$ cat src/rtl/oscope_pkg.sv
// Purpose : shared types and frame geometry for the serial-ADC loopback responder.
// Latency : n/a (declarations only).
// Backpressure: n/a.
package oscope_pkg;

   typedef enum logic [1:0] {
      IDLE  = 2'd0,
      ARMED = 2'd1,
      SHIFT = 2'd2,
      DONE  = 2'd3
   } adc_tx_state_t;

   localparam int ADC_DATA_W    = 12;
   localparam int ADC_PAD_HI    = 2;
   localparam int ADC_PAD_LO    = 2;
   localparam int ADC_FRAME_LEN = ADC_PAD_HI + ADC_DATA_W + ADC_PAD_LO;

endpackage

$ cat src/rtl/adc_frame_tx_if.sv
// Purpose : groups the ADC link pins, sample input and status outputs of adc_frame_tx.
// Latency : n/a (wires only).
// Backpressure: none; the capture side paces the link, sample_valid is a bare strobe.
// Ports   : master = stimulus side (drives conv/clk/sample), slave = responder.
interface adc_frame_tx_if
   import oscope_pkg::*;
#(
   parameter int DATA_W = ADC_DATA_W
);
   logic              adc_conv;
   logic              adc_clk;
   logic              sample_valid;
   logic [DATA_W-1:0] sample_data;
   logic              adc_data;
   logic              busy;
   logic              frame_done;
   logic              frame_abort;
   logic              stale;
   logic [15:0]       frame_count;

   modport master (
      output adc_conv, adc_clk, sample_valid, sample_data,
      input  adc_data, busy, frame_done, frame_abort, stale, frame_count
   );

   modport slave (
      input  adc_conv, adc_clk, sample_valid, sample_data,
      output adc_data, busy, frame_done, frame_abort, stale, frame_count
   );
endinterface

$ cat src/rtl/sync_edge.sv
// Purpose : STAGES-deep synchronizer for an asynchronous pin plus rise/fall detect.
// Latency : level valid STAGES cycles after the pin; rise/fall are combinational on that level.
// Backpressure: none.
// Ports   : clk/rst_n, din (async pin), level (synchronized), rise/fall (1-cycle pulses).
module sync_edge #(
   parameter int STAGES = 2
) (
   input  logic clk,
   input  logic rst_n,
   input  logic din,
   output logic level,
   output logic rise,
   output logic fall
);
   logic [STAGES-1:0] sync_q, sync_d;
   logic              prev_q, prev_d;

   always_comb begin
      // shift the pin in at bit 0; the cast drops the oldest bit
      sync_d = STAGES'({sync_q, din});
      prev_d = sync_q[STAGES-1];
   end

   always_ff @(posedge clk or negedge rst_n) begin
      if (!rst_n) begin
         sync_q <= '0;
         prev_q <= 1'b0;
      end else begin
         sync_q <= sync_d;
         prev_q <= prev_d;
      end
   end

   assign level = sync_q[STAGES-1];
   assign rise  = sync_q[STAGES-1] & ~prev_q;
   assign fall  = ~sync_q[STAGES-1] & prev_q;
endmodule

$ cat src/rtl/adc_frame_tx.sv
// Purpose : emulates a serial ADC: shifts {PAD_HI zeros, sample, PAD_LO zeros} out MSB first per conversion.
// Latency : adc_data responds SYNC_STAGES+1 osc_clk cycles after an adc_conv/adc_clk pin edge.
// Backpressure: none; the capture side paces frames via adc_conv/adc_clk, sample_valid always accepted.
// Ports   : osc_clk, reset (async active-low), bus (adc_frame_tx_if.slave: link pins, sample, status).
module adc_frame_tx
   import oscope_pkg::*;
#(
   parameter int DATA_W      = ADC_DATA_W,
   parameter int PAD_HI      = ADC_PAD_HI,
   parameter int PAD_LO      = ADC_PAD_LO,
   parameter int SYNC_STAGES = 2
) (
   input  logic           osc_clk,
   input  logic           reset,
   adc_frame_tx_if.slave  bus
);
   localparam int FRAME_LEN = PAD_HI + DATA_W + PAD_LO;
   localparam logic [4:0] LAST_BIT = 5'(FRAME_LEN - 1);

   logic conv_level, conv_rise, conv_fall;
   logic clk_level_unused, clk_rise, clk_fall_unused;

   sync_edge #(.STAGES(SYNC_STAGES)) u_conv_sync (
      .clk   (osc_clk),
      .rst_n (reset),
      .din   (bus.adc_conv),
      .level (conv_level),
      .rise  (conv_rise),
      .fall  (conv_fall)
   );

   sync_edge #(.STAGES(SYNC_STAGES)) u_clk_sync (
      .clk   (osc_clk),
      .rst_n (reset),
      .din   (bus.adc_clk),
      .level (clk_level_unused),
      .rise  (clk_rise),
      .fall  (clk_fall_unused)
   );

   adc_tx_state_t        state_q, state_d;
   logic [DATA_W-1:0]    hold_q, hold_d;
   logic                 fresh_q, fresh_d;
   logic [FRAME_LEN-1:0] shreg_q, shreg_d;
   logic [4:0]           bit_cnt_q, bit_cnt_d;
   logic [15:0]          frame_count_q, frame_count_d;
   logic                 done_q, done_d;
   logic                 abort_q, abort_d;
   logic                 stale_q, stale_d;
   logic [FRAME_LEN-1:0] frame_w;
   logic                 last_edge;

   always_comb begin
      frame_w   = FRAME_LEN'(hold_q) << PAD_LO;
      last_edge = clk_rise && (bit_cnt_q == LAST_BIT);

      state_d       = state_q;
      hold_d        = hold_q;
      fresh_d       = fresh_q;
      shreg_d       = shreg_q;
      bit_cnt_d     = bit_cnt_q;
      frame_count_d = frame_count_q;
      done_d        = 1'b0;
      abort_d       = 1'b0;
      stale_d       = stale_q;

      // adc_data is shreg_q's MSB, so the register is zero outside SHIFT
      case (state_q)
         IDLE: begin
            // only a high conv level arms; a conv-low start after reset never fires
            if (conv_level) state_d = ARMED;
         end
         ARMED: begin
            if (conv_fall) begin
               state_d   = SHIFT;
               shreg_d   = frame_w;
               bit_cnt_d = '0;
               stale_d   = !fresh_q;
               fresh_d   = 1'b0;
            end
         end
         SHIFT: begin
            // the clock edge takes priority over a coincident conv_rise
            if (last_edge) begin
               shreg_d       = '0;
               bit_cnt_d     = bit_cnt_q + 5'd1;
               done_d        = 1'b1;
               frame_count_d = frame_count_q + 16'd1;
               state_d       = conv_rise ? ARMED : DONE;
            end else if (conv_rise) begin
               shreg_d = '0;
               abort_d = 1'b1;
               state_d = ARMED;
            end else if (clk_rise) begin
               shreg_d   = shreg_q << 1;
               bit_cnt_d = bit_cnt_q + 5'd1;
            end
         end
         DONE: begin
            if (conv_rise) state_d = ARMED;
         end
         default: state_d = IDLE;
      endcase

      // a sample in the load cycle misses this frame but marks the next one fresh
      if (bus.sample_valid) begin
         hold_d  = bus.sample_data;
         fresh_d = 1'b1;
      end
   end

   always_ff @(posedge osc_clk or negedge reset) begin
      if (!reset) begin
         state_q       <= IDLE;
         hold_q        <= '0;
         fresh_q       <= 1'b0;
         shreg_q       <= '0;
         bit_cnt_q     <= '0;
         frame_count_q <= '0;
         done_q        <= 1'b0;
         abort_q       <= 1'b0;
         stale_q       <= 1'b0;
      end else begin
         state_q       <= state_d;
         hold_q        <= hold_d;
         fresh_q       <= fresh_d;
         shreg_q       <= shreg_d;
         bit_cnt_q     <= bit_cnt_d;
         frame_count_q <= frame_count_d;
         done_q        <= done_d;
         abort_q       <= abort_d;
         stale_q       <= stale_d;
      end
   end

   assign bus.adc_data    = shreg_q[FRAME_LEN-1];
   assign bus.busy        = (state_q == SHIFT);
   assign bus.frame_done  = done_q;
   assign bus.frame_abort = abort_q;
   assign bus.stale       = stale_q;
   assign bus.frame_count = frame_count_q;
endmodule

$ cat src/flat_wrapper.sv
// flat-port wrapper written by rule: the top's interface ports become plain ports
module adc_frame_tx_flat import oscope_pkg::*;
#(
   parameter int DATA_W      = ADC_DATA_W,
   parameter int PAD_HI      = ADC_PAD_HI,
   parameter int PAD_LO      = ADC_PAD_LO,
   parameter int SYNC_STAGES = 2
)
  (osc_clk, reset, bus_adc_conv, bus_adc_clk, bus_sample_valid, bus_sample_data, bus_adc_data, bus_busy, bus_frame_done, bus_frame_abort, bus_stale, bus_frame_count);
  adc_frame_tx_if #(.DATA_W(DATA_W)) bus_i ();
  input  logic osc_clk;
  input  logic reset;
  input wire logic [$bits(bus_i.adc_conv)-1:0] bus_adc_conv;
  input wire logic [$bits(bus_i.adc_clk)-1:0] bus_adc_clk;
  input wire logic [$bits(bus_i.sample_valid)-1:0] bus_sample_valid;
  input wire logic [$bits(bus_i.sample_data)-1:0] bus_sample_data;
  output wire logic [$bits(bus_i.adc_data)-1:0] bus_adc_data;
  output wire logic [$bits(bus_i.busy)-1:0] bus_busy;
  output wire logic [$bits(bus_i.frame_done)-1:0] bus_frame_done;
  output wire logic [$bits(bus_i.frame_abort)-1:0] bus_frame_abort;
  output wire logic [$bits(bus_i.stale)-1:0] bus_stale;
  output wire logic [$bits(bus_i.frame_count)-1:0] bus_frame_count;
  assign bus_i.adc_conv = bus_adc_conv;
  assign bus_i.adc_clk = bus_adc_clk;
  assign bus_i.sample_valid = bus_sample_valid;
  assign bus_i.sample_data = bus_sample_data;
  assign bus_adc_data = bus_i.adc_data;
  assign bus_busy = bus_i.busy;
  assign bus_frame_done = bus_i.frame_done;
  assign bus_frame_abort = bus_i.frame_abort;
  assign bus_stale = bus_i.stale;
  assign bus_frame_count = bus_i.frame_count;
  adc_frame_tx #(.DATA_W(DATA_W), .PAD_HI(PAD_HI), .PAD_LO(PAD_LO), .SYNC_STAGES(SYNC_STAGES)) u_core (.osc_clk(osc_clk), .reset(reset), .bus(bus_i));
endmodule
$ cat config.mk
export PLATFORM = ihp-sg13g2
export DESIGN_NAME = adc_frame_tx_flat
export DESIGN_NICKNAME = d
export VERILOG_FILES = /design/src/rtl/oscope_pkg.sv /design/src/rtl/adc_frame_tx_if.sv /design/src/rtl/sync_edge.sv /design/src/rtl/adc_frame_tx.sv /design/src/flat_wrapper.sv
export SDC_FILE = /design/constraint.sdc
export NUM_CORES = 1
export LEC_CHECK = 0
export ABC_AREA = 1
export BUFFER_PORTS_ARGS = -buffer_cell sg13g2_buf_2
export CORE_ASPECT_RATIO = 0.75
export CORE_MARGIN = 20
export CORE_UTILIZATION = 60
export DETAILED_ROUTE_END_ITERATION = 7
export GPL_ROUTABILITY_DRIVEN = 0
export PLACE_DENSITY_LB_ADDON = 0.1
export SETUP_SLACK_MARGIN = 0.15
export SLEW_MARGIN = 20
export SYNTH_ARGS = -nofsm -noshare
export SYNTH_HDL_FRONTEND = slang
export SYNTH_SLANG_ARGS = --single-unit
$ cat constraint.sdc
create_clock -name osc_clk -period 2.5 [get_ports osc_clk]
set_clock_uncertainty 0.1 [all_clocks]
set_input_delay 0.375 -clock osc_clk [delete_from_list [all_inputs] [get_ports osc_clk]]
set_output_delay 0.375 -clock osc_clk [all_outputs]
set_load 0.02 [all_outputs]
$ cat ihp-sg13g2_excerpts/config.mk
# From ihp-sg13g2/config.mk (excerpt)
# A value set with ?= is a default, which the design's own settings replace.
export DONT_USE_CELLS += \
sg13g2_lgcp_1 \
sg13g2_sighold \
sg13g2_slgcp_1 \
sg13g2_dfrbp_2
export IO_PLACER_V ?= Metal2
export IO_PLACER_H ?= Metal3
export MIN_ROUTING_LAYER    ?= Metal2
export MAX_ROUTING_LAYER    ?= Metal5
$ cat ihp-sg13g2_excerpts/tech.lef
# From ihp-sg13g2/lef/sg13g2_tech.lef (excerpt)
LAYER Metal1
  TYPE ROUTING ;
  DIRECTION HORIZONTAL ;
  PITCH 0.42 ;
  WIDTH 0.16 ;
END Metal1
LAYER Metal2
  TYPE ROUTING ;
  DIRECTION VERTICAL ;
  PITCH 0.48 ;
  WIDTH 0.20 ;
END Metal2
LAYER Metal3
  TYPE ROUTING ;
  DIRECTION HORIZONTAL ;
  PITCH 0.42 ;
  WIDTH 0.20 ;
END Metal3
LAYER Metal4
  TYPE ROUTING ;
  DIRECTION VERTICAL ;
  PITCH 0.48 ;
  WIDTH 0.20 ;
END Metal4
LAYER Metal5
  TYPE ROUTING ;
  DIRECTION HORIZONTAL ;
  PITCH 0.42 ;
  WIDTH 0.20 ;
END Metal5
# From ihp-sg13g2/lef/sg13g2_stdcell.lef (excerpt)
SITE CoreSite
  CLASS CORE ;
  SIZE 0.48 BY 3.78 ;
END CoreSite
$ cat ihp-sg13g2_excerpts/setRC.tcl
# From ihp-sg13g2/setRC.tcl (excerpt)
# Resistance in kohm and capacitance in pF, per um of wire. Final timing uses extracted values instead.
set_layer_rc -layer Metal2 -resistance 2.53519E-03 -capacitance 1.69121E-04
set_layer_rc -layer Metal3 -resistance 1.54329E-03 -capacitance 1.82832E-04
set_layer_rc -layer Metal4 -resistance 6.31424E-04 -capacitance 1.66454E-04
set_layer_rc -layer Metal5 -resistance 6.84051E-04 -capacitance 8.57431E-05
set_wire_rc -signal -resistance 2.07259E-03 -capacitance 1.73072E-04
set_wire_rc -clock -resistance 2.48603E-03 -capacitance 1.44812E-04
$ cat ihp-sg13g2_excerpts/cells.lib
/* An excerpt, not the whole library; the values are those that the flow read. Cells: for some kinds
   of gate, the type with the most instances after synthesis of the first run. Some cells of the
   worst setup path after layout of the first run are included. Some of that path's arcs have their
   delay table, with only the index points near the path's slews and loads. Everything else is left
   out. */
/* ihp-sg13g2/lib/sg13g2_stdcell_typ_1p20V_25C.lib */
library (sg13g2_stdcell_typ_1p20V_25C) {
  delay_model : table_lookup;
  capacitive_load_unit (1,pf);
  leakage_power_unit : "1pW";
  time_unit : "1ns";
  voltage_unit : "1V";
  input_threshold_pct_fall : 50;
  input_threshold_pct_rise : 50;
  nom_temperature : 25;
  nom_voltage : 1.2;
  output_threshold_pct_fall : 50;
  output_threshold_pct_rise : 50;
  slew_lower_threshold_pct_fall : 20;
  slew_lower_threshold_pct_rise : 20;
  slew_upper_threshold_pct_fall : 80;
  slew_upper_threshold_pct_rise : 80;
  operating_conditions (sg13g2_stdcell_typ_1p20V_25C) {
    process : 1;
    temperature : 25;
    voltage : 1.2;
  }
  lu_table_template (TIMING_DELAY_7x7ds1) {
    variable_1 : input_net_transition;
    variable_2 : total_output_net_capacitance;
  }
  cell (sg13g2_dfrbpq_1) {
    area : 48.9888;
    cell_leakage_power : 510.516;
    pin (Q) {
      direction : "output";
      function : "IQ";
      timing () {
        related_pin : "CLK";
        timing_sense : non_unate;
        timing_type : rising_edge;
        cell_rise (TIMING_DELAY_7x7ds1) {
          index_1 ("0.0186, 0.0966");
          index_2 ("0.001, 0.0234, 0.039");
          values ( \
            "0.156312, 0.221556, 0.264872", \
            "0.193883, 0.259702, 0.303134" \
          );
        }
      }
    }
    pin (CLK) {
      direction : "input";
      capacitance : 0.00276968;
    }
    pin (D) {
      direction : "input";
      capacitance : 0.00141962;
    }
    pin (RESET_B) {
      direction : "input";
      capacitance : 0.00508666;
    }
    ff (IQ,IQN) {
      clear : "RESET_B'";
      clocked_on : "CLK";
      next_state : "D";
    }
  }
  cell (sg13g2_inv_1) {
    area : 5.4432;
    cell_leakage_power : 63.0032;
    pin (Y) {
      direction : "output";
      function : "!(A)";
    }
    pin (A) {
      direction : "input";
      capacitance : 0.00286745;
    }
  }
  cell (sg13g2_nand2_1) {
    area : 7.2576;
    cell_leakage_power : 81.2456;
    pin (Y) {
      direction : "output";
      function : "!(A*B)";
      timing () {
        related_pin : "B";
        timing_sense : negative_unate;
        timing_type : combinational;
        cell_rise (TIMING_DELAY_7x7ds1) {
          index_1 ("0.0186, 0.0966");
          index_2 ("0.001, 0.0234");
          values ( \
            "0.0264791, 0.090237", \
            "0.0522366, 0.133473" \
          );
        }
      }
    }
    pin (A) {
      direction : "input";
      capacitance : 0.00288593;
    }
    pin (B) {
      direction : "input";
      capacitance : 0.00297812;
    }
  }
  cell (sg13g2_nand3_1) {
    area : 9.072;
    pin (Y) {
      direction : "output";
      function : "!(A*B*C)";
      timing () {
        related_pin : "A";
        timing_sense : negative_unate;
        timing_type : combinational;
        cell_fall (TIMING_DELAY_7x7ds1) {
          index_1 ("0.0186, 0.0966, 0.174, 0.3294");
          index_2 ("0.001, 0.0234, 0.039, 0.0648");
          values ( \
            "0.0439296, 0.180243, 0.273306, 0.426913", \
            "0.0694206, 0.217081, 0.310674, 0.464647", \
            "0.0856332, 0.252329, 0.347774, 0.502035", \
            "0.108146, 0.311207, 0.416124, 0.575859" \
          );
        }
      }
    }
    pin (A) {
      direction : "input";
      capacitance : 0.00287977;
    }
    pin (B) {
      direction : "input";
      capacitance : 0.00300949;
    }
    pin (C) {
      direction : "input";
      capacitance : 0.00297917;
    }
  }
  cell (sg13g2_nor2b_2) {
    area : 12.7008;
    pin (Y) {
      direction : "output";
      function : "!(A+!B_N)";
      timing () {
        related_pin : "A";
        timing_sense : negative_unate;
        timing_type : combinational;
        cell_rise (TIMING_DELAY_7x7ds1) {
          index_1 ("0.0186, 0.0966, 0.174, 0.3294");
          index_2 ("0.001, 0.0468, 0.078");
          values ( \
            "0.0307219, 0.166918, 0.257092", \
            "0.0513053, 0.202243, 0.292557", \
            "0.0617032, 0.235822, 0.327424", \
            "0.0761514, 0.293664, 0.394833" \
          );
        }
      }
    }
    pin (A) {
      direction : "input";
      capacitance : 0.00567165;
    }
    pin (B_N) {
      direction : "input";
      capacitance : 0.00268047;
    }
  }
}
Use of the excerpt's cells after synthesis of the first run
- instances and area (cell ; number ; area (µm²)):
    dfrbpq_1 ; 59 ; 2890.3
    inv_1 ; 32 ; 174.2
    nand2_1 ; 24 ; 174.2
    nand3_1 ; 13 ; 117.9
    nor2b_2 ; 1 ; 12.7
    types not in the excerpt (21) ; 104 ; 1117.3
    all cells ; 233 ; 4486.6

Worst setup path after layout of the first run, arc by arc
With extracted wires. A load is pins plus wire; the timer also models wire resistance, so a delay can differ from the table's value at that load.
- path type: register to register
- clock arrival at the launching flip-flop: 0.3215 ns
- arc by arc (cell ; timing arc ; transitions ; input wire delay (ns) ; slew at the input (ns) ; fanout ; output load (pF) ; cell delay (ns) ; arrival at the output (ns)):
    dfrbpq_1 ; CLK to Q ; rise to rise ; 0.0000 ; 0.0301 ; 4 ; 0.0182 ; 0.2119 ; 0.5334
    nand2_2 ; B to Y ; rise to fall ; 0.0001 ; 0.0815 ; 4 ; 0.0172 ; 0.0917 ; 0.6252
    nor3_2 ; C to Y ; fall to rise ; 0.0001 ; 0.0662 ; 3 ; 0.0124 ; 0.1132 ; 0.7385
    nand3_1 ; A to Y ; rise to fall ; 0.0001 ; 0.1148 ; 8 ; 0.0410 ; 0.3306 ; 1.0692
    nor3_2 ; C to Y ; fall to rise ; 0.0004 ; 0.3502 ; 5 ; 0.0218 ; 0.2294 ; 1.2990
    nand3_1 ; A to Y ; rise to fall ; 0.0003 ; 0.2069 ; 2 ; 0.0119 ; 0.1749 ; 1.4742
    nor2b_2 ; A to Y ; fall to rise ; 0.0001 ; 0.1438 ; 2 ; 0.0106 ; 0.0922 ; 1.5664
    nand3_1 ; A to Y ; rise to fall ; 0.0001 ; 0.0782 ; 1 ; 0.0040 ; 0.0827 ; 1.6493
    nand2_1 ; B to Y ; fall to rise ; 0.0000 ; 0.0657 ; 1 ; 0.0018 ; 0.0447 ; 1.6940
- arrival time: 1.6940 ns
- data required time: 2.6066 ns
- setup slack: 0.9126 ns

==> results of run 1 <==
routing by layer:
| metal | vias up | routed length, microns | part of all wire [%] | track usage [%] |
|---|---|---|---|---|
| Metal5 | - | 0 | 0 | 0 |
| Metal3 | 4 | 3231 | 48 | 10.45 |
| Metal4 | 0 | 16 | 0.24 | 0 |
| Metal2 | 768 | 3430 | 51 | 15.17 |
| Metal1 | 945 | - | - | - |
cell usage after synthesis (all sizes together):
cell / n / area [sq um]
and3: 1 / 12.70
nand3: 13 / 117.9
xnor2: 4 / 58.06
nor2: 15 / 112.5
dfrbpq: 59 / 2890
nor3: 4 / 50.80
nand4: 2 / 21.77
o21ai: 10 / 90.72
xor2: 6 / 87.09
a21oi: 21 / 190.5
a21o: 1 / 12.70
nand2: 26 / 196.0
inv: 33 / 181.4
nand3b: 1 / 12.70
nand2b: 2 / 18.14
nor4: 1 / 10.89
nor2b: 3 / 30.84
mux2: 11 / 199.6
buf: 9 / 72.58
a22oi: 11 / 119.3
sequential cells by signal (all words and copies together) (netlist names):
register                   cells
u_core.bit_cnt_q               5
u_core.bus.frame_abort         1
u_core.bus.frame_count        16
u_core.bus.frame_done          1
u_core.bus.stale               1
u_core.fresh_q                 1
u_core.hold_q                 12
u_core.shreg_q                14
u_core.state_q                 2
u_core.u_clk_sync.prev_q       1
u_core.u_clk_sync.sync_q       2
u_core.u_conv_sync.prev_q      1
u_core.u_conv_sync.sync_q      2
layout make-up:
type	instances	area (sq um)
inverters	33	181.4
clock inverters	5	27.22
flip-flops and latches	59	2890
multi-input cells	132	1343
clock buffers	17	391.9
fillers	294	1843
repair buffers	54	459.0
cells in the final DEF (no fill, tap or decap), types with 4 or more instances in the layout:
cell type	Yosys	layout
nor2_1	14	14
a22oi_1	11	11
nand3_1	13	13
a21oi_1	21	21
o21ai_1	10	10
xor2_1	6	6
buf_2	0	37
nand2_1	24	24
buf_1	8	17
inv_1	32	37
mux2_1	11	11
dfrbpq_1	59	59
buf_8	0	16
xnor2_1	4	4
worst paths after layout:
path                                              from                           end  slack [ns]  depth (start not counted)
max                                u_core.bit_cnt_q[0]    u_core.bus.frame_count[15]        0.91                          8
min                                       bus_adc_conv  u_core.u_conv_sync.sync_q[0]        0.04                          1
max reg2reg                        u_core.bit_cnt_q[0]    u_core.bus.frame_count[15]        0.91                          8
min reg2reg                u_core.u_clk_sync.sync_q[0]   u_core.u_clk_sync.sync_q[1]        0.09                          0
max in group asynchronous                        reset             u_core.shreg_q[7]        1.48                          4
min in group asynchronous                        reset     u_core.bus.frame_count[0]        0.14                          1
power breakdown:
| part | total [W] | internal, W | switching [W] |
|---|---|---|---|
| logic | 0.000162 | 0.0000683 | 0.0000936 |
| registers | 0.00149 | 0.00144 | 0.0000461 |
| clock network | 0.000743 | 0.000486 | 0.000257 |
per-stage QoR:
step / hold slack (ns) / total power, W / util (%)
2_1_floorplan: 0.08358 / 0.001591 / -
4_1_cts: 0.03129 / 0.002401 / 74.17
6_report: 0.04163 / 0.002390 / 74.17
3_3_place_gp: 0.08494 / 0.001644 / 68.29
3_5_place_dp: 0.08559 / 0.001655 / 68.29
5_1_grt: 0.01722 / 0.002469 / 74.17
cell families after synthesis:
group / Yosys count
mux: 11
compound gates: 43
xor+xnor: 10
simple gates: 68
flops: 59
buf+inv: 42
==> impl_metrics.csv, run 1 <==
group,metric,value,unit
setup_path,cp_common_cell,"nand3_1",
timing,fmax,630.0,MHz
die,rows,19,
clocking,ctsResizeCount,0,
place,port-buffer-count,37,
setup_path,cp-end-kind,"flip-flop",
power,p_per_area,451.6,nW/um^2
place,dp_slack,0.9204,ns
place,dpl_cell_area,4873,sq um
setup_path,crit_chain,"nand2_2 > nor3_2 > nand3_1 > nor3_2 > nand3_1 > nor2b_2 > nand3_1 > nand2_1",
synthesis,seq_area_frac_synth,64.42,%
die,nWellTaps,0,
grt,grt_overflow,0,
clocking,cts_setup_buffers,0,
setup_path,slowest_stage,"nand3_1",
die,core_area,7136,sq um
setup_path,start_kind,"flip-flop",
drt,initialDrtViolationCount,48,
die,die_x,139.9,microns
synthesis,ys_ff_latch,59,
timing,maxSlewHeadroom,85.88,%
drt,viasPerCell,5.723,
drt,vias,1717,
power,ir_worst_vdd,0.005382,V
cells_and_area,layoutNonFillerInstCount,300,
place,dp_hpwl,5.034,mm
timing,report.final.setup_viol,0,
timing,drv_fanout,1,
clocking,htree_levels,4,
timing,rsz0062_at_grt,"false",
clocking,path_clk_slew,0.03,ns
die,die_area,16070,sq um
cells_and_area,syn_to_final_growth,17.95,%
setup_path,cp_max_fo,8,
clocking,cts_tree,"done",
setup_path,arrival,1.69,ns
setup_path,slowest_delay,0.33,ns
power,leakage,153.0,nW
synthesis,synth_warnings,1,
timing,slew_violations,0,
synthesis,synth_compound_area_share,9.211,%
setup_path,critical_path.top_delay_family,"simple AND/OR/NAND/NOR gates",
synthesis,yosys.area_share.simple,13.02,%
synthesis,synth_comb_area_leader,"simple AND/OR/NAND/NOR gates",
cells_and_area,nets,314,
grt,antenna_found_initial,0,
synthesis,netlist_area,4487,sq um
die,io_pins,38,
place,placed_cells,278,
synthesis,synth_xor_area_share,3.235,%
run,drv_cap,0,
outcome,status,"complete, but fails checks",
die,initial_utilization,62.88,%
clocking,clkLatencyLatePin,0.32,ns
setup_path,path_class,"reg -> reg",
clocking,cts-hold-fix-buffers,0,
synthesis,synth.distinct_cells,26,
clocking,root_buffer,"buf_4",
worst_hold_path,hp-class,"in -> reg",
grt,grt_max_degree,17,
outcome,violations,"fanout limit",
drt,wl_per_cell,22.26,microns
grt,grt.total_usage,6.232,%
drt,drcViolationCount,0,
grt,grt_first_pass_wirelength,10.83,mm
cells_and_area,final_cell_area,5293,sq um
timing,period_share,63.50,%
cells_and_area,n_antenna_cell,0,
grt,first_global_vias,1816,
timing,timing.final.crit_period,1.587,ns
clocking,numCtsBuffers,17,
timing,worstMarginPinSlew,0.3541,ns
synthesis,syn-num-nets,250,
clocking,clock-sinks,59,
synthesis,synthMuxAreaShare,4.448,%
drt,drt_pre_antenna_iters,4,
cells_and_area,layout-drive-gt1-share,20.33,%
timing,hold_violations,0,
setup_path,path_buf_inv,0,
clocking,ctsLongestPathBuffers,2,
die,die_y,114.9,microns
drt,ant_nets,0,
timing,tns,0,ns
setup_path,worstPathRequired,2.61,ns
drt,wl,6.679,mm
timing,fin_ws,0.9126,ns
synthesis,synthCells,233,
synthesis,syn_area_per_cell,19.26,sq um
(Power assumes the default switching activity.)
==> run 2: changes to the inputs <==
--- a/config.mk
+++ b/config.mk
@@ -9,7 +9,7 @@
 export BUFFER_PORTS_ARGS = -buffer_cell sg13g2_buf_2
 export CORE_ASPECT_RATIO = 0.75
 export CORE_MARGIN = 20
-export CORE_UTILIZATION = 60
+export CORE_UTILIZATION = 56
 export DETAILED_ROUTE_END_ITERATION = 7
 export GPL_ROUTABILITY_DRIVEN = 0
 export PLACE_DENSITY_LB_ADDON = 0.1
==> constraint.sdc (replaced) <==
create_clock -name osc_clk -period 1.6 [get_ports osc_clk]
set_clock_uncertainty 0.1 [all_clocks]
set_input_delay 0.24 -clock osc_clk [delete_from_list [all_inputs] [get_ports osc_clk]]
set_output_delay 0.24 -clock osc_clk [all_outputs]
set_load 0.02 [all_outputs]
==> run 2 against run 1 <==
  * The run still ends with fanout limit unresolved
  * Power is 58% higher
  * Combinational power increased by 65%
  * Largest power group unchanged
  * Global-route usage is essentially flat
  * Design area up 5.7%
  * Via count grew 5.1%
  * Setup slack got worse by 0.68 ns
  * Non-clock buffer count grew 23
  * Sequential power is 56% higher
==> impl_metrics.csv, run 2 (synthesis gave the netlist of run 1 again) <==
group,metric,value,unit
setup_path,slowest_stage,"dfrbpq_1",
outcome,violations,"fanout limit",
cells_and_area,layout-drive-gt1-share,20.12,%
power,ir_worst_vdd,0.004993,V
place,dp_hpwl,5.110,mm
setup_path,slowest_delay,0.22,ns
die,core_area,7412,sq um
drt,initialDrtViolationCount,39,
setup_path,path_class,"reg -> reg",
setup_path,cp-end-kind,"flip-flop",
setup_path,worstRegToRegCells,7,
cells_and_area,largest_reg_flops,16,
timing,maxSlewHeadroom,89.37,%
run,drv_cap,0,
grt,grt_max_degree,17,
cells_and_area,fillers,296,
power,leakage,156.8,nW
grt,first_global_vias,1860,
drt,wl,7.227,mm
clocking,cts_tree,"done",
clocking,clock-sinks,59,
timing,whs,0.008985,ns
drt,vias,1805,
setup_path,worstPathRequired,1.70,ns
timing,hold_violations,0,
grt,antenna_found_initial,0,
worst_hold_path,hp-class,"in -> reg",
worst_hold_path,hold_depth,2,
die,rows,19,
drt,viasPerCell,5.588,
setup_path,arrival,1.47,ns
timing,tns,0,ns
die,die_area,16850,sq um
setup_path,start_kind,"flip-flop",
cells_and_area,mostFrequentLayoutCells,"dfrbpq_1, buf_2, inv_1",
setup_path,cp_max_fo,7,
grt,grt.total_usage,6.242,%
timing,rsz0062_at_grt,"true",
drt,wl_per_cell,22.37,microns
drt,dr_wl_metal4,54,microns
cells_and_area,final_common_cell,"dfrbpq_1",
power,p_per_area,673.9,nW/um^2
drt,ant_nets,0,
drt,drcViolationCount,0,
die,nWellTaps,0,
grt,grt_first_pass_wirelength,11.43,mm
cells_and_area,n_antenna_cell,0,
cells_and_area,syn_to_final_growth,24.67,%
die,die_y,117.5,microns
die,initial_utilization,60.54,%
place,port-buffer-count,37,
timing,drv_fanout,1,
timing,timing.final.crit_period,1.372,ns
drt,wl_metal3,3.433,mm
clocking,htree_levels,4,
timing,report.final.setup_viol,0,
cells_and_area,nets,337,
timing,fmax,728.8,MHz
die,io_pins,38,
setup_path,crit_chain,"nand2_2 > nor3_2 > nand3_1 > buf_1 > nor2_1 > a21oi_1 > nor2_1",
die,die_x,143.4,microns
cells_and_area,fin_util,75.47,%
clocking,ctsLongestPathBuffers,2,
timing,period_share,85.75,%
setup_path,cp_common_cell,"nor2_1",
clocking,clkLatencyLatePin,0.33,ns
clocking,root_buffer,"buf_4",
clocking,path_clk_slew,0.03,ns
timing,slew_violations,0,
outcome,status,"complete, but fails checks",
clocking,numCtsBuffers,17,
grt,grt_overflow,0,
drt,drt_pre_antenna_iters,4,
timing,worstMarginPinSlew,0.2666,ns
drt,metal2_length,3.739,mm
-- run 2: timing repair --
item | 4_1_cts | 5_1_grt
gates resized for setup | 0 | 2
endpoints found under the hold margin | 13 | 0
setup buffers | 0 | 5
hold buffers | 13 | 0
setup endpoints to repair | 0 | 7
-- run 2: path summary, 6_finish.rpt --
kind	slack, ns	to	from
worst min-delay path	0.009	u_core.hold_q[0]	bus_sample_valid
worst max-delay path	0.23	u_core.bus.frame_count[3]	u_core.bit_cnt_q[0]
max in group asynchronous	0.89	u_core.shreg_q[6]	reset
worst min register to register	0.10	u_core.u_conv_sync.sync_q[1]	u_core.u_conv_sync.sync_q[0]
worst max register to register	0.23	u_core.bus.frame_count[3]	u_core.bit_cnt_q[0]
min in group asynchronous	0.05	u_core.bus.frame_count[3]	reset
-- run 2: layer usage --
metal / vias to the layer above / track usage (%) / part of all wire (%)
Metal3: 15 / 10.74 / 48
Metal5: - / 0 / 0
Metal4: 0 / 0 / 0.75
Metal1: 989 / - / -
Metal2: 801 / 14.58 / 52
-- run 2: cell type report --
type | count | area (sq um) | share of cell area, %
Clock inverter | 5 | 27.22 | 0.4865
Timing Repair Buffer | 77 | 749.3 | 13.40
Clock buffer | 17 | 391.9 | 7.006
Sequential cell | 59 | 2890 | 51.67
Multi-Input combinational cell | 132 | 1354 | 24.20
Inverter | 33 | 181.4 | 3.244
-- run 2: through the flow --
stage | worst slack [ns] | cell area (sq um) | std cells | total power, W
after global routing | 0.1244 | 5594 | 323 | 0.003906
after global placement | 0.2665 | 4913 | 283 | 0.002573
after CTS | 0.1839 | 5545 | 318 | 0.003787
after detailed placement | 0.1953 | 4913 | 283 | 0.002587
final | 0.2280 | 5594 | 323 | 0.003770
after floorplan | 0.3259 | 4487 | 233 | 0.002486
-- run 2: power by group --
part	internal [W]	switching, W
Clock	0.000761	0.000419
Combinational	0.000126	0.000140
Sequential	0.00225	0.0000738
-- run 2: critical path, delay by kind of cell (launching register included) --
family                 cells  cell delay [ns]
AND/OR/NAND/NOR            5             0.62
flip-flops                 1             0.22
AO/OA/AOI/OAI              1             0.12
buffers and inverters      1             0.18
==> run 3: changes to the inputs <==
--- a/config.mk
+++ b/config.mk
@@ -10,8 +10,10 @@
 export CORE_ASPECT_RATIO = 0.75
 export CORE_MARGIN = 20
 export CORE_UTILIZATION = 56
+export CTS_BUF_LIST = sg13g2_buf_16
 export DETAILED_ROUTE_END_ITERATION = 7
 export GPL_ROUTABILITY_DRIVEN = 0
+export GPL_TIMING_DRIVEN = 0
 export PLACE_DENSITY_LB_ADDON = 0.1
 export SETUP_SLACK_MARGIN = 0.15
 export SLEW_MARGIN = 20
==> run 3 against run 2 <==
  * The run still ends with fanout limit unresolved
  * Register-to-register slack barely moved
  * Global-route usage rose by 0.078 points
  * Sequential power barely moved
  * Sequential share of layout area fell by 2.0 points
  * Clock-buffer cell count did not move
  * Hold slack improved by 0.016 ns
  * Sequential cell count did not move
  * Power rose by 24%
  * Core utilization rose by 3.1 points
  * Via count rose by 2.7%
  * Die area did not move
  * First-iteration DRC count rose by 90%
==> impl_metrics.csv, run 3 (synthesis gave the netlist of run 1 again) <==
group,metric,value,unit
outcome,status,"complete, but fails checks",
outcome,violations,"fanout limit",
drt,vias,1853,
cells_and_area,n_antenna_cell,0,
clocking,ctsLongestPathBuffers,2,
die,nWellTaps,0,
drt,drt_pre_antenna_iters,4,
grt,grt_overflow,0,
drt,wl_metal3,3.460,mm
setup_path,path_class,"reg -> reg",
drt,ant_nets,0,
grt,grt.total_usage,6.321,%
timing,hold_violations,0,
timing,fmax,736.4,MHz
clocking,cts-hold-fix-buffers,0,
setup_path,worstPathRequired,1.59,ns
drt,metal2_length,3.734,mm
setup_path,cp_max_fo,8,
timing,report.final.setup_viol,0,
place,dp_hpwl,5.385,mm
cells_and_area,final_common_cell,"dfrbpq_1",
setup_path,cp-end-kind,"flip-flop",
die,die_x,143.4,microns
die,rows,19,
timing,rsz0062_at_grt,"false",
drt,initialDrtViolationCount,74,
clocking,clock-sinks,59,
grt,antenna_found_initial,0,
clocking,path_clk_slew,0.02,ns
drt,drcViolationCount,0,
timing,timing.final.crit_period,1.358,ns
grt,grt_first_pass_wirelength,11.76,mm
worst_hold_path,hp-class,"in -> reg",
timing,maxSlewHeadroom,90.79,%
clocking,clkLatencyLatePin,0.21,ns
cells_and_area,fillers,272,
cells_and_area,mostFrequentLayoutCells,"dfrbpq_1, buf_2, inv_1",
cells_and_area,syn_to_final_growth,29.76,%
power,power,0.004660,W
power,ir_worst_vdd,0.005897,V
grt,grt_max_degree,17,
power,p_per_area,800.3,nW/um^2
die,die_y,117.5,microns
timing,tns,0,ns
timing,drv_fanout,1,
clocking,htree_levels,4,
setup_path,start_kind,"flip-flop",
drt,viasPerCell,5.864,
setup_path,arrival,1.35,ns
clocking,root_buffer,"buf_16",
die,initial_utilization,60.54,%
drt,wl,7.337,mm
die,core_area,7412,sq um
timing,worstMarginPinSlew,0.2310,ns
grt,first_global_vias,1942,
drt,wl_per_cell,23.22,microns
clocking,numCtsBuffers,17,
drt,dr_wl_metal4,114,microns
place,port-buffer-count,36,
power,leakage,152.7,nW
run,drv_cap,0,
die,io_pins,38,
die,die_area,16850,sq um
cells_and_area,nets,330,
cells_and_area,largest_reg_flops,16,
timing,slew_violations,0,
timing,period_share,84.87,%
clocking,cts_tree,"done",
cells_and_area,layout-drive-gt1-share,22.47,%
[run 3: path summary, 6_finish.rpt]
kind	start	end	slack (ns)	cells after the start
min reg2reg	u_core.u_conv_sync.sync_q[0]	u_core.u_conv_sync.sync_q[1]	0.09	0
min in group asynchronous	reset	u_core.bus.frame_count[14]	0.37	3
min	bus_adc_clk	u_core.u_clk_sync.sync_q[0]	0.02	1
max reg2reg	u_core.bit_cnt_q[0]	u_core.bus.frame_count[15]	0.24	10
max	u_core.bit_cnt_q[0]	u_core.bus.frame_count[15]	0.24	10
max in group asynchronous	reset	u_core.bus.frame_count[2]	0.46	5
[run 3: area by class of cell]
cell class | count | area [sq um] | share of cell area, %
plain buffers | 9 | 74.39 | 1.278
flip-flops and latches | 59 | 2892 | 49.67
clock buffers | 17 | 771.1 | 13.24
repair buffers | 61 | 517.1 | 8.881
inverters | 33 | 183.3 | 3.147
multi-input cells | 132 | 1357 | 23.31
clock inverters | 5 | 27.22 | 0.4674
[run 3: repair_timing]
action,in CTS,in global routing
setup buffers,5,5
endpoints found under the setup margin,15,21
gates resized for setup,3,7
pin swaps,4,5
[run 3: worst max-delay path, stage by stage, from the launching register on]
cell and delay, ns:
dfrbpq_2 0.20, nand2_2 0.08, nor3_2 0.11, buf_2 0.11, nand3_1 0.07, buf_4 0.11
nor3_2 0.11, nand3_1 0.14, nor2b_2 0.09, nand3_1 0.08, nand2_1 0.04
[run 3: layer usage]
metal | track usage, % | part of all wire, % | up-vias
Metal1 | - | - | 979
Metal2 | 14.88 | 51 | 833
Metal3 | 10.78 | 47 | 35
Metal4 | 0 | 1.6 | 6
Metal5 | 0 | 0.37 | -
[run 3: report_power, final]
group          switching [W]  internal [W]  total [W]
Clock               0.000529       0.00154    0.00207
Sequential         0.0000747       0.00226    0.00233
Combinational       0.000147      0.000116   0.000263
Total               0.000750       0.00391    0.00466
[run 3: through the flow]
| step | util, % | instance area, sq um | setup WS (ns) | instances | hold slack (ns) |
|---|---|---|---|---|---|
| 6_report | 78.56 | 5822 | 0.2421 | 316 | 0.02453 |
| 5_1_grt | 78.56 | 5822 | 0.1531 | 316 | 0.005819 |
| 4_1_cts | 77.89 | 5773 | 0.1559 | 311 | 0.01293 |
| 3_5_place_dp | 66.41 | 4922 | 0.08377 | 284 | 0.08422 |
| 3_3_place_gp | 64.94 | 4814 | 0.1961 | 269 | 0.08372 |
| 2_1_floorplan | - | 4487 | 0.3259 | 233 | 0.08358 |
